### src/rtl/tx_rx_arbiter.sv
// Round-robin arbiter that streams fixed BURST-word frames from NREQ sources onto one valid/ready link.
// Optional stall timeout enabled by defining TX_RX_ARB_TIMEOUT_EN.
module tx_rx_arbiter #(
   parameter int NREQ  = 4,
   parameter int DW    = 8,
   parameter int BURST = 4,
   parameter int TMO   = 64
) (
   input  logic                 clk,
   input  logic                 clr,
   input  logic [NREQ-1:0]      req,
   input  logic [NREQ*DW-1:0]   req_data,
   output logic [NREQ-1:0]      req_pop,
   output logic [NREQ-1:0]      gnt,
   output logic                 tx_vld,
   output logic [DW-1:0]        tx_data,
   input  logic                 rx_ready,
   output logic [NREQ-1:0]      burst_done,
   output logic [NREQ-1:0]      burst_abort,
   output logic                 busy
);

   localparam int CW = (BURST > 1) ? $clog2(BURST) : 1;
   localparam int GW = $clog2(NREQ);

   typedef enum logic [1:0] {S_IDLE, S_XFER, S_DONE, S_ABORT} state_t;

   state_t            r_state;
   state_t            w_state_nxt;
   logic [GW-1:0]     r_ptr;
   logic [GW-1:0]     r_gidx;
   logic [GW-1:0]     w_pick;
   logic              w_any;
   logic [CW-1:0]     r_cnt;
   logic [NREQ-1:0]   r_gnt;
   logic [NREQ-1:0]   w_onehot;
   logic              w_hs;
   logic              w_last;
   logic              w_stall_hit;

   // First requesting source at or above r_ptr, wrapping; scanning downward lets the nearest win.
   always_comb begin
      w_any  = 1'b0;
      w_pick = r_ptr;
      for (int k = NREQ - 1; k >= 0; k--) begin
         if (req[(int'(r_ptr) + k) % NREQ]) begin
            w_any  = 1'b1;
            w_pick = GW'((int'(r_ptr) + k) % NREQ);
         end
      end
   end

   assign w_onehot = NREQ'(1) << r_gidx;
   assign w_hs     = (r_state == S_XFER) && rx_ready;
   assign w_last   = w_hs && (r_cnt == CW'(BURST - 1));

`ifdef TX_RX_ARB_TIMEOUT_EN
   localparam int SW = $clog2(TMO + 1);
   logic [SW-1:0] r_stall;

   assign w_stall_hit = (r_state == S_XFER) && !rx_ready && (r_stall == SW'(TMO - 1));

   always_ff @(posedge clk) begin
      if (clr) begin
         r_stall <= '0;
      end else if ((r_state != S_XFER) || w_hs) begin
         r_stall <= '0;
      end else begin
         r_stall <= r_stall + SW'(1);
      end
   end

   assign burst_abort = (r_state == S_ABORT) ? w_onehot : '0;
`else
   assign w_stall_hit = 1'b0;
   assign burst_abort = '0;
`endif

   always_comb begin
      w_state_nxt = r_state;
      case (r_state)
         S_IDLE:  if (w_any) w_state_nxt = S_XFER;
         S_XFER: begin
            if (w_last)           w_state_nxt = S_DONE;
            else if (w_stall_hit) w_state_nxt = S_ABORT;
         end
         S_DONE:  w_state_nxt = S_IDLE;
         S_ABORT: w_state_nxt = S_IDLE;
         default: w_state_nxt = S_IDLE;
      endcase
   end

   always_ff @(posedge clk) begin
      if (clr) begin
         r_state <= S_IDLE;
         r_ptr   <= '0;
         r_gidx  <= '0;
         r_cnt   <= '0;
         r_gnt   <= '0;
      end else begin
         r_state <= w_state_nxt;
         case (r_state)
            S_IDLE: begin
               if (w_any) begin
                  r_gidx <= w_pick;
                  r_gnt  <= NREQ'(1) << w_pick;
                  r_cnt  <= '0;
               end
            end
            S_XFER: begin
               if (w_hs) r_cnt <= w_last ? '0 : r_cnt + CW'(1);
               if (w_state_nxt != S_XFER) r_gnt <= '0;
            end
            S_DONE, S_ABORT: begin
               r_ptr <= (r_gidx == GW'(NREQ - 1)) ? '0 : r_gidx + GW'(1);
            end
            default: ;
         endcase
      end
   end

   assign gnt        = r_gnt;
   assign busy       = (r_state != S_IDLE);
   assign tx_vld     = (r_state == S_XFER);
   assign tx_data    = tx_vld ? req_data[r_gidx*DW +: DW] : '0;
   assign req_pop    = w_hs ? w_onehot : '0;
   assign burst_done = (r_state == S_DONE) ? w_onehot : '0;

endmodule

### config.mk
export PLATFORM = asap7
export DESIGN_NAME = tx_rx_arbiter
export DESIGN_NICKNAME = d
export VERILOG_FILES = /design/src/rtl/tx_rx_arbiter.sv
export SDC_FILE = /design/constraint.sdc
export NUM_CORES = 1
export LEC_CHECK = 0
export ABC_AREA = 0
export BUFFER_PORTS_ARGS = -buffer_cell BUFx2_ASAP7_75t_R
export CAP_MARGIN = 20
export CORE_ASPECT_RATIO = 1.75
export CORE_UTILIZATION = 43
export CORNER = WC
export DETAILED_ROUTE_END_ITERATION = 10
export HOLD_SLACK_MARGIN = 5.0
export PLACE_DENSITY = 0.77
export SETUP_SLACK_MARGIN = 10.0
export SLEW_MARGIN = 0
export SYNTH_ARGS = -nofsm -noshare
export SYNTH_HDL_FRONTEND = slang
export SYNTH_SLANG_ARGS = --single-unit
### constraint.sdc
# times in ps, capacitances in fF
create_clock -name clk -period 315 [get_ports clk]
set_input_delay 15.75 -clock clk [delete_from_list [all_inputs] [get_ports clk]]
set_output_delay 15.75 -clock clk [all_outputs]
set_load 10 [all_outputs]
==> metrics.md, run 1 <==
| Metric | Value |
|---|---|
| Outcome | complete, but fails checks |
| Failing checks | negative setup slack |
| Main flop type after synthesis | DFFHQNx1 |
| M3 routed WL | 247 microns |
| Root Driver | BUFx2 |
| Total CTS buffers | 3 |
| Vias in the first global route | 1731 |
| Top cell by count, worst path | BUFx6f |
| Mapped cell area | 17.34 sq um |
| Min Hold Slack | 16.02 ps |
| Final wirelength | around 460 microns |
| Final Cell Area | 27.38 sq um |
| Async SR Flop Fraction | 0% |
| Die Area | 70.70 sq um |
| Synth unique cells | 32 |
| Area growth syn-to-layout | 57.94% |
| Most instantiated cells after synthesis | BUFx2, AO21x1, AND2x2 |
| Routed vias/inst | between 5 and 6 |
| Maxcap violations | 0 |
| Peak Freq | 2.486 GHz |
| Clock power frac | 16.7% |
| Internal | 88.62 uW |
| #FFs+latches synth | 12 |
| Top cells by area, synth | DFFHQNx1, AO21x1, AND2x2 |
| Min cycle time layout | just over 400 ps |
| Post-synth top area share | about 20% |
| Slew of the pin with the lowest slew margin | between 80 and 90 ps |
| Share of layout cells above drive strength 1 | 68.05% |
| M2 wire length | 136 microns |
| First-pass GRT wire length | ~730 microns |
| DRT antenna net count | 0 |
| Io pins | between 60 and 70 |
| Endpoints failing hold | 0 |
| Cell chain of the critical path | BUFx3 > INVx3 > BUFx6f > AO21x1 > OR2x2 > OA211x2 > BUFx6f |
| Initial core utilization | 45.04% |
| Max Slew Vio Count | 0 |
| Fillers | about 220 |
| Global Route Usage Sum | 8.025% |
| Synth Area per Inst | 0.1064 sq um |
| Starting DRT DRC Count | 25 |
| Worst Setup End Kind | primary output |
| Clock Tree Buf Depth | 2 |
| Maximum vdd drop | 2.404 mV |
| DR WL/cell | ~1.5 microns |
| M4 wire len | 41 microns |
| Die X-Extent | a little under 7 microns |
| Count leader, synth | BUFx2 |
| RSZ-0062 raised after global routing | true |
| Tot Pwr | 142.4 uW |
| Gpl congestion | 0.5057 |
| Period Utilization, post-route | 127.7% |
| Worst Path Buf+Inv | 4 |
| Global route overflow | 0 |
| Worst Path Max Fanout | 6 |
| Crit path required time | 299 ps |
| Slowest cell on crit path | DFFHQNx1 |
| Family with the most delay on the worst path | buffers and inverters |
| Final setup violation count | 20 |
| Hold crit path type | primary input to register |
| Leak Pwr | 0.4293 uW |
| Worst-Skew Late Latency | 61 ps |
| Yosys warning total | 1 |
| Rows | 30 |
| WP data arrival | 387 ps |
| Cell taking the most area after synthesis | DFFHQNx1 |
| Via count | 1691 |
| Number of port buffers | 60 |
| Nets | 281 |
| Switching pwr | ~53 uW |
| Clock tree sinks | 12 |
| Final cell count without fillers | 301 |
| Final worst slack | -87.31 ps |
| H-tree lvl count | 1 |
| Die Height | 10.40 microns |
| CTS tree | done |
| Final HPWL DP | about 360 microns |
| Placed inst area | 23.50 sq um |
| Combinational share of power | 56.2% |
| Class of the most critical setup path | register to primary output |
| CP Launch Type | register |
| Max incr delay on CP | 89 ps |
| Dpl cells | 281 |
| Power per Cell Area | 5199 nW/um^2 |
| DRC Markers | 0 |
| DR pass1 iterations | 3 |
| Seq/Total Area, Yosys | 20.19% |
| Core area | 38.49 sq um |
| Sequential fraction of design power | 27.1% |
| Worst-path clk slew | 36 ps |
| Sw Share | 37.45% |
| Cell count after synthesis | 163 |
| Worst rel slew slack | 74.59% |
| Antenna cells | 0 |
| Layout Skew | approximately 5 ps |
| Largest net degree at the start of global routing | 15 |
kinds of logic after synthesis:
group | share of synthesized area (%)
AOI/OAI and AO/OA | 30.95
buffers and inverters | 17.16
other | 0.2523
xor gates and xnor gates | 0.9251
DFF | 20.19
and+or+nand+nor | 30.53
stage by stage:
step	setup WS [ps]	utilization (%)	TNS [ps]
floorplan	-21.86	-	-138.6
finish	-87.31	71.14	-1015
CTS	-86.29	68.94	-927.6
global route	-101.3	71.14	-1260
detailed placement	-35.53	61.06	-280.4
global placement	-32.48	61.06	-256.5
sequential cells by signal, indices dropped and copies added (netlist names):
name	flops
gnt	4
r_state	2
r_ptr	2
r_gidx	2
r_cnt	2
what timing repair did:
action / in CTS / in global routing
cloned: 1 / 0
gates resized for setup: 75 / 10
endpoints found under the setup margin: 27 / 26
hold endpoints to repair: 4 / 0
hold buffers: 3 / 0
setup buffers: 5 / 7
pin swaps: 1 / 3
path summary, 6_finish.rpt:
check / start / end / slack [ps] / cells after the start
max: r_gidx[1] / tx_data[1] / -87 / 7
min: rx_ready / r_cnt[1] / 16 / 4
max reg2reg: r_state[1] / gnt[3] / -3 / 5
min reg2reg: gnt[1] / gnt[1] / 96 / 2
layout by cell type (no fill, tap or decap), types with 4 or more instances in the layout:
master,n
BUFx3,8
NAND2x1,5
INVx2,5
OA211x2,10
INVx1,8
BUFx6f,27
NOR2x1,5
BUFx2,66
DFFHQNx1,12
OR2x2,8
AO21x1,20
AO32x1,4
AND3x2,6
TIELOx1,4
AND2x2,19
worst reg2reg max path: stages (launching register included):
cell	delay [ps]
DFFHQNx1	99
BUFx3	41
INVx4	11
OR5x1	75
AND3x2	41
AO32x1	45
per-layer routing:
metal	vias up	part of all wire, %	global-route usage (%)
M7	-	0	0
M6	0	0	0
M5	0	8.0	4.368
M4	33	8.9	2.372
M3	90	53	18.03
M2	868	29	13.56
M1	700	-	-
power groups by stage:
stage / sequential [uW] / combinational, uW / clock [uW]
floorplan: 40.3 / 59.8 / 0
global placement: 40.0 / 67.8 / 0
detailed placement: 40.0 / 68.1 / 0
CTS: 38.6 / 76.9 / 23.9
global route: 38.6 / 82.7 / 25.2
finish: 38.6 / 80.0 / 23.8
final cells by class:
type / instances / area, sq um / share of cell area (%)
repair buffers: 99 / 9.492 / 34.66
tie cells: 4 / 0.1750 / 0.6390
clock buffers: 4 / 0.3353 / 1.225
flip-flops and latches: 12 / 3.499 / 12.78
inverters: 16 / 0.8748 / 3.195
multi-input cells: 106 / 11.26 / 41.11
well taps: 60 / 1.750 / 6.390
(Power assumes the default switching activity.)
==> run 2: changes to the inputs <==
Settings changed: SETUP_SLACK_MARGIN 10.0 to default.
==> run 2 against run 1 <==
  * The run still ends with negative setup slack unresolved
  * Utilization shrank 3.4 points
  * Clock power grew 4%
  * First-iteration DRC count grew 36%
  * Power shrank 2.0%
  * Via count shrank 2.3%
  * Critical path depth shrank 1
  * Maximum frequency shrank 2.4%
  * Register-to-register slack lost 17 ps
  * Cell count shrank 3.0%
  * Sequential share of layout area grew 0.64 points
  * Worst hold slack gained 1.6 ps
  * Critical path type unchanged
  * Largest cell class unchanged
  * Highest routed layer unchanged
==> metrics.md, run 2 (synthesis results as in run 1) <==
| Metric | Value |
|---|---|
| Outcome | complete, but fails checks |
| Failing checks | negative setup slack |
| Max Slew Vio Count | 0 (unchanged) |
| Setup tns final | -1096 ps (-81.74 ps) |
| Min cycle time layout | 412.1 ps (+9.810 ps) |
| Worst-path clk slew | 38 ps (+2 ps) |
| Most common cell after layout, fill and taps aside | BUFx2 |
| RSZ-0062 raised after global routing | true |
| Endpoints failing hold | 0 (unchanged) |
| Most frequent cells in the layout | BUFx2, BUFx6f, AO21x1, AND2x2, DFFHQNx1 |
| DRC Markers | 0 (unchanged) |
| Final worst slack | -97.12 ps (-9.810 ps) |
| Gpl congestion | 0.4966 (-1.8%) |
| DRT antenna net count | 0 (unchanged) |
| Maximum vdd drop | 2.446 mV (+1.8%) |
| Starting DRT DRC Count | 34 (+36%) |
| M2 usage | 12.91% (-0.66 points) |
| Maxcap violations | 0 (unchanged) |
| Core area | 38.49 sq um (unchanged) |
| Class of the most critical setup path | register to primary output |
| CP Launch Type | register |
| M4 GRT Util | 2.247% (-0.12 points) |
| M3 Use GR | 17.13% (-0.90 points) |
| Worst-Skew Late Latency | 61 ps (about the same) |
| Hold crit path type | primary input to register |
| Max FFs per register | 4 (unchanged) |
| Peak Freq | 2.426 GHz (-2.4%) |
| Rows | 30 (unchanged) |
| Routed vias/inst | 5.658 (+0.70%) |
| Die Area | 70.70 sq um (unchanged) |
| Global route overflow | 0 (unchanged) |
| Initial core utilization | 45.04% (unchanged) |
| M2 wire length | 129 microns (-5.1%) |
| CTS tree | done |
| Final HPWL DP | 345.4 microns (-3.4%) |
| Leak Pwr | 0.3870 uW (-9.9%) |
| First-pass GRT wire length | 696 microns (-4.3%) |
| Clock tree sinks | 12 (unchanged) |
| Min Hold Slack | 17.63 ps (+1.601 ps) |
| WP data arrival | 396 ps (+10 ps) |
| Global route hottest layer | M3 |
| Number of port buffers | 60 (unchanged) |
| Crit path required time | 299 ps (about the same) |
| M4 wire len | 43 microns (+4.9%) |
| Worst Path Max Fanout | 14 (+8) |
| Total CTS buffers | 3 (unchanged) |
| Share of layout cells above drive strength 1 | 63.79% (-4.3 points) |
| Area growth syn-to-layout | 50.37% |
| Layout Skew | 4.054 ps (-0.9674 ps) |
| Worst rel slew slack | 68.90% (-5.7 points) |
| Slowest cell on crit path | DFFHQNx1 |
| Final setup violation count | 21 (+5.0%) |
| Cell chain of the critical path | BUFx6f > AND2x2 > AO21x1 > OR2x2 > OA211x2 > BUFx6f |
| Final wirelength | 434 microns (-6.3%) |
| Root Driver | BUFx2 |
| DR WL/cell | 1.486 microns (-3.4%) |
| Family with the most delay on the worst path | flip-flops |
| Clock Tree Buf Depth | 2 (unchanged) |
| Io pins | 65 (unchanged) |
| Via count | 1652 (-2.3%) |
| Largest net degree at the start of global routing | 17 (+2) |
| Slew of the pin with the lowest slew margin | 99.54 ps (+18.23 ps) |
| Die Height | 10.40 microns (unchanged) |
| Vias in the first global route | 1710 (-1.2%) |
| M3 routed WL | 229 microns (-7.3%) |
| Antenna cells | 0 (unchanged) |
| Period Utilization, post-route | 130.8% (+3.1 points) |
| DR pass1 iterations | 2 (-1) |
| Worst Setup End Kind | primary output |
| Global Route Usage Sum | 7.571% (-0.45 points) |
| H-tree lvl count | 1 (unchanged) |
| Die X-Extent | 6.799 microns (unchanged) |
| Top cell by count, worst path | BUFx6f |
| Nets | 272 (-3.2%) |
| Power per Cell Area | 5353 nW/um^2 (+3.0%) |
| Worst Path Buf+Inv | 2 (-2) |
| Max incr delay on CP | 97 ps (+8 ps) |
==> run 2: changes by cell type in the layout (fill, tap and decap cells not counted), moves of 2 or more <==
cell,delta
BUFx3,-2
AND3x2,-3
INVx3,-2
BUFx2,-4
BUFx6f,-3
AND3x1,+4
==> run 2: repair_timing <==
item | 4_1_cts | 5_1_grt
endpoints found under the hold margin | 4 | 0
setup buffers | 5 | 2
pin swaps | 3 | 2
gates resized for setup | 61 | 6
cloned | 0 | 0
setup endpoints to repair | 18 | 22
hold buffers | 3 | 0
==> run 2: layout make-up <==
type	instances	area, sq um
timing repair buffer	90	8.442
sequential	12	3.499
tap	60	1.750
multi-input combinational	106	11.04
fill	215	12.42
inverter	16	0.8311
tie	4	0.1750
clock buffer	4	0.3353
==> run 2: worst paths after layout <==
check             startpoint         end  slack (ps)  cells after the start
hold reg to reg       gnt[2]      gnt[2]          96                      2
hold / removal      rx_ready    r_cnt[1]          18                      4
setup reg to reg  r_state[1]      gnt[1]         -19                      6
setup / recovery   r_gidx[1]  tx_data[5]         -97                      6
==> run 2: stage by stage <==
step | total power, uW | std cells | util [%] | setup WS [ps] | instance area, sq um
2_1_floorplan | 99.70 | 166 | - | -21.86 | 18.34
3_3_place_gp | 107.1 | 278 | 60.30 | -34.19 | 23.21
3_5_place_dp | 107.4 | 278 | 60.30 | -37.70 | 23.21
4_1_cts | 138.2 | 290 | 66.82 | -94.72 | 25.72
5_1_grt | 143.1 | 292 | 67.73 | -107.6 | 26.07
6_report | 139.5 | 292 | 67.73 | -97.12 | 26.07
==> run 2: tightest hold or removal path, delay by kind of cell <==
kind	cells	cell delay (ps)
compound gates	2	32
buf+inv	1	28
simple gates	1	28
==> run 2: power by group <==
group          internal (uW)  leakage (uW)  switching, uW
Clock                   12.1       0.00471           12.6
Sequential              37.6        0.0318          0.949
Combinational           36.5         0.350           39.5
Total                   86.1         0.387           53.0
==> run 2: per-layer routing <==
metal	vias up	share of wire (%)
M1	681	-
M2	850	30
M3	88	53
M4	33	9.9
M5	0	7.1
M6	0	0
M7	-	0
==> run 3: changes to the inputs <==
Settings changed: MAX_ROUTING_LAYER from default to M5.
==> run 3 against run 2 <==
  * The run still ends with negative setup slack unresolved
  * Critical path depth is the same
  * Largest power group unchanged
  * Maximum frequency rose by 2.1%
  * Final area shrank 0.84%
  * Largest cell class unchanged
  * Worst hold slack improved by 2.8 ps
  * Cell count decreased by 0.34%
  * Via count is the same
  * Utilization decreased by 0.57 points
==> metrics.md, run 3 (synthesis results as in run 1) <==
| Metric | Value |
|---|---|
| Top cell by count, worst path | BUFx6f |
| M2 usage | 12.09% (-0.82 points) |
| WP data arrival | 388 ps (-8 ps) |
| Power per Cell Area | 5138 nW/um^2 (-4.0%) |
| Slew of the pin with the lowest slew margin | 85.91 ps (-13.63 ps) |
| Worst Path Buf+Inv | 2 (unchanged) |
| Share of layout cells above drive strength 1 | 63.64% (-0.16 points) |
| DR WL/cell | 1.450 microns (-2.4%) |
| Register-to-register setup slack | 9 ps (+28 ps) |
| Final HPWL DP | 342.1 microns (-0.96%) |
| Min cycle time layout | 403.7 ps (-8.470 ps) |
| RSZ-0062 raised after global routing | true |
| Starting DRT DRC Count | 31 (-8.8%) |
| Io pins | 65 (unchanged) |
| Most common cell after layout, fill and taps aside | BUFx2 |
| Layout Utilization | 67.16% (-0.57 points) |
| DR pass1 iterations | 4 (+2) |
| Max incr delay on CP | 94 ps (-3 ps) |
| Antenna cells | 0 (unchanged) |
| M4 GRT Util | 2.247% (unchanged) |
| Final setup violation count | 17 (-19%) |
| Die X-Extent | 6.799 microns (unchanged) |
| Max FFs per register | 4 (unchanged) |
| Family with the most delay on the worst path | flip-flops |
| Layout Skew | 4.866 ps (+0.8115 ps) |
| Clock Tree Buf Depth | 2 (unchanged) |
| Worst Path Max Fanout | 13 (-1) |
| Root Driver | BUFx2 |
| Failing checks | negative setup slack |
| Register area | 3.499 sq um (unchanged) |
| Maxcap violations | 0 (unchanged) |
| Global Route Usage Sum | 9.517% (+1.9 points) |
| Slowest cell on crit path | DFFHQNx1 |
| Nets | 272 (unchanged) |
| Largest net degree at the start of global routing | 17 (unchanged) |
| Hold crit path type | primary input to register |
| Rows | 30 (unchanged) |
| Class of the most critical setup path | register to primary output |
| Worst rel slew slack | 73.15% (+4.3 points) |
| Max Slew Vio Count | 0 (unchanged) |
| Final wirelength | 422 microns (-2.8%) |
| Gpl congestion | 0.5437 (+9.5%) |
| Leak Pwr | 0.3825 uW (-1.1%) |
| Min Hold Slack | 20.38 ps (+2.759 ps) |
| Maximum vdd drop | 2.069 mV (-15%) |
| Cell chain of the critical path | BUFx6f > AND2x2 > AO21x1 > OR2x2 > OA211x2 > BUFx6f |
| M3 Use GR | 17.43% (+0.30 points) |
| Total CTS buffers | 3 (unchanged) |
| Via count | 1652 (unchanged) |
| Worst Setup End Kind | primary output |
| Period Utilization, post-route | 128.1% (-2.7 points) |
| DRT antenna net count | 0 (unchanged) |
| First-pass GRT wire length | 675 microns (-3.0%) |
| Area of the multi-input gates | 10.98 sq um (-0.53%) |
| Vias in the first global route | 1711 (+0.058%) |
| Area growth syn-to-layout | 49.11% |
| Routed vias/inst | 5.677 (+0.34%) |
| Global route hottest layer | M3 |
| Worst-Skew Late Latency | 59 ps (-2 ps) |
| Crit path required time | 299 ps (about the same) |
| DRC Markers | 0 (unchanged) |
| Clock tree sinks | 12 (unchanged) |
| Final worst slack | -88.65 ps (+8.470 ps) |
| Core area | 38.49 sq um (unchanged) |
| Outcome | complete, but fails checks |
| Worst-path clk slew | 33 ps (-5 ps) |
| Die Height | 10.40 microns (unchanged) |
| CP Launch Type | register |
| Die Area | 70.70 sq um (unchanged) |
| Endpoints failing hold | 0 (unchanged) |
| Initial core utilization | 45.04% (unchanged) |
| Peak Freq | 2.477 GHz (+2.1%) |
| H-tree lvl count | 1 (unchanged) |
| Number of port buffers | 60 (unchanged) |
| Fillers | 224 (+4.2%) |
| CTS tree | done |
| Most frequent cells in the layout | BUFx2, BUFx6f, AO21x1, AND2x2, DFFHQNx1 |
| Global route overflow | 0 (unchanged) |
run 3: cell types whose count changed in the layout (fill, tap and decap cells not counted):
cell	before	now
BUFx2	62	63
AND2x4	1	0
BUFx4f	2	0
AND2x2	18	19
run 3: layout make-up:
| type | instances | share of cell area, % |
|---|---|---|
| clock buffer | 3 | 0.8460 |
| inverter | 16 | 3.215 |
| multi-input combinational | 106 | 42.47 |
| sequential | 12 | 13.54 |
| tap | 60 | 6.768 |
| tie | 4 | 0.6768 |
| timing repair buffer | 90 | 32.49 |
run 3: repair_timing:
item / in CTS / in global routing
setup buffers: 5 / 2
hold endpoints to repair: 5 / 0
setup endpoints to repair: 19 / 24
hold buffers: 3 / 0
pin swaps: 1 / 2
gates resized for setup: 60 / 4
run 3: path summary, 6_finish.rpt:
path              cells after the start         end       start
setup / recovery                      6  tx_data[7]   r_gidx[1]
hold reg to reg                       2      gnt[0]      gnt[0]
hold / removal                        4    r_cnt[1]    rx_ready
setup reg to reg                      5      gnt[0]  r_state[1]
run 3: routing by layer:
metal,vias to the layer above,wire length [microns]
M7,-,0
M6,0,0
M5,0,20
M4,30,49
M3,104,231
M2,838,120
M1,680,-
run 3: worst reg2reg max path: stages (launching register included):
cell	delay (ps)
DFFHQNx1	84
BUFx3	39
INVx4	15
OR5x1	76
AND3x2	41
AO32x1	46
run 3: power by group:
part | internal [uW] | total [uW] | switching [uW]
combinational | 36.2 | 75.9 | 39.4
clock | 7.64 | 18.3 | 10.6
sequential | 37.7 | 38.7 | 0.935
total | 81.5 | 133 | 50.9
run 3: stage by stage:
step                      setup TNS (ps)  instance area, sq um  cells  worst slack, ps  power (uW)
final                             -927.2                 25.85    291           -88.65       132.8
after detailed placement          -285.1                 23.21    278           -36.43       107.4
after CTS                         -926.8                 25.60    289           -88.88       132.1
after global routing               -1150                 25.85    291           -101.1       136.5
after floorplan                   -138.6                 18.34    166           -21.86       99.70
after global placement            -265.3                 23.21    278           -34.70       107.1
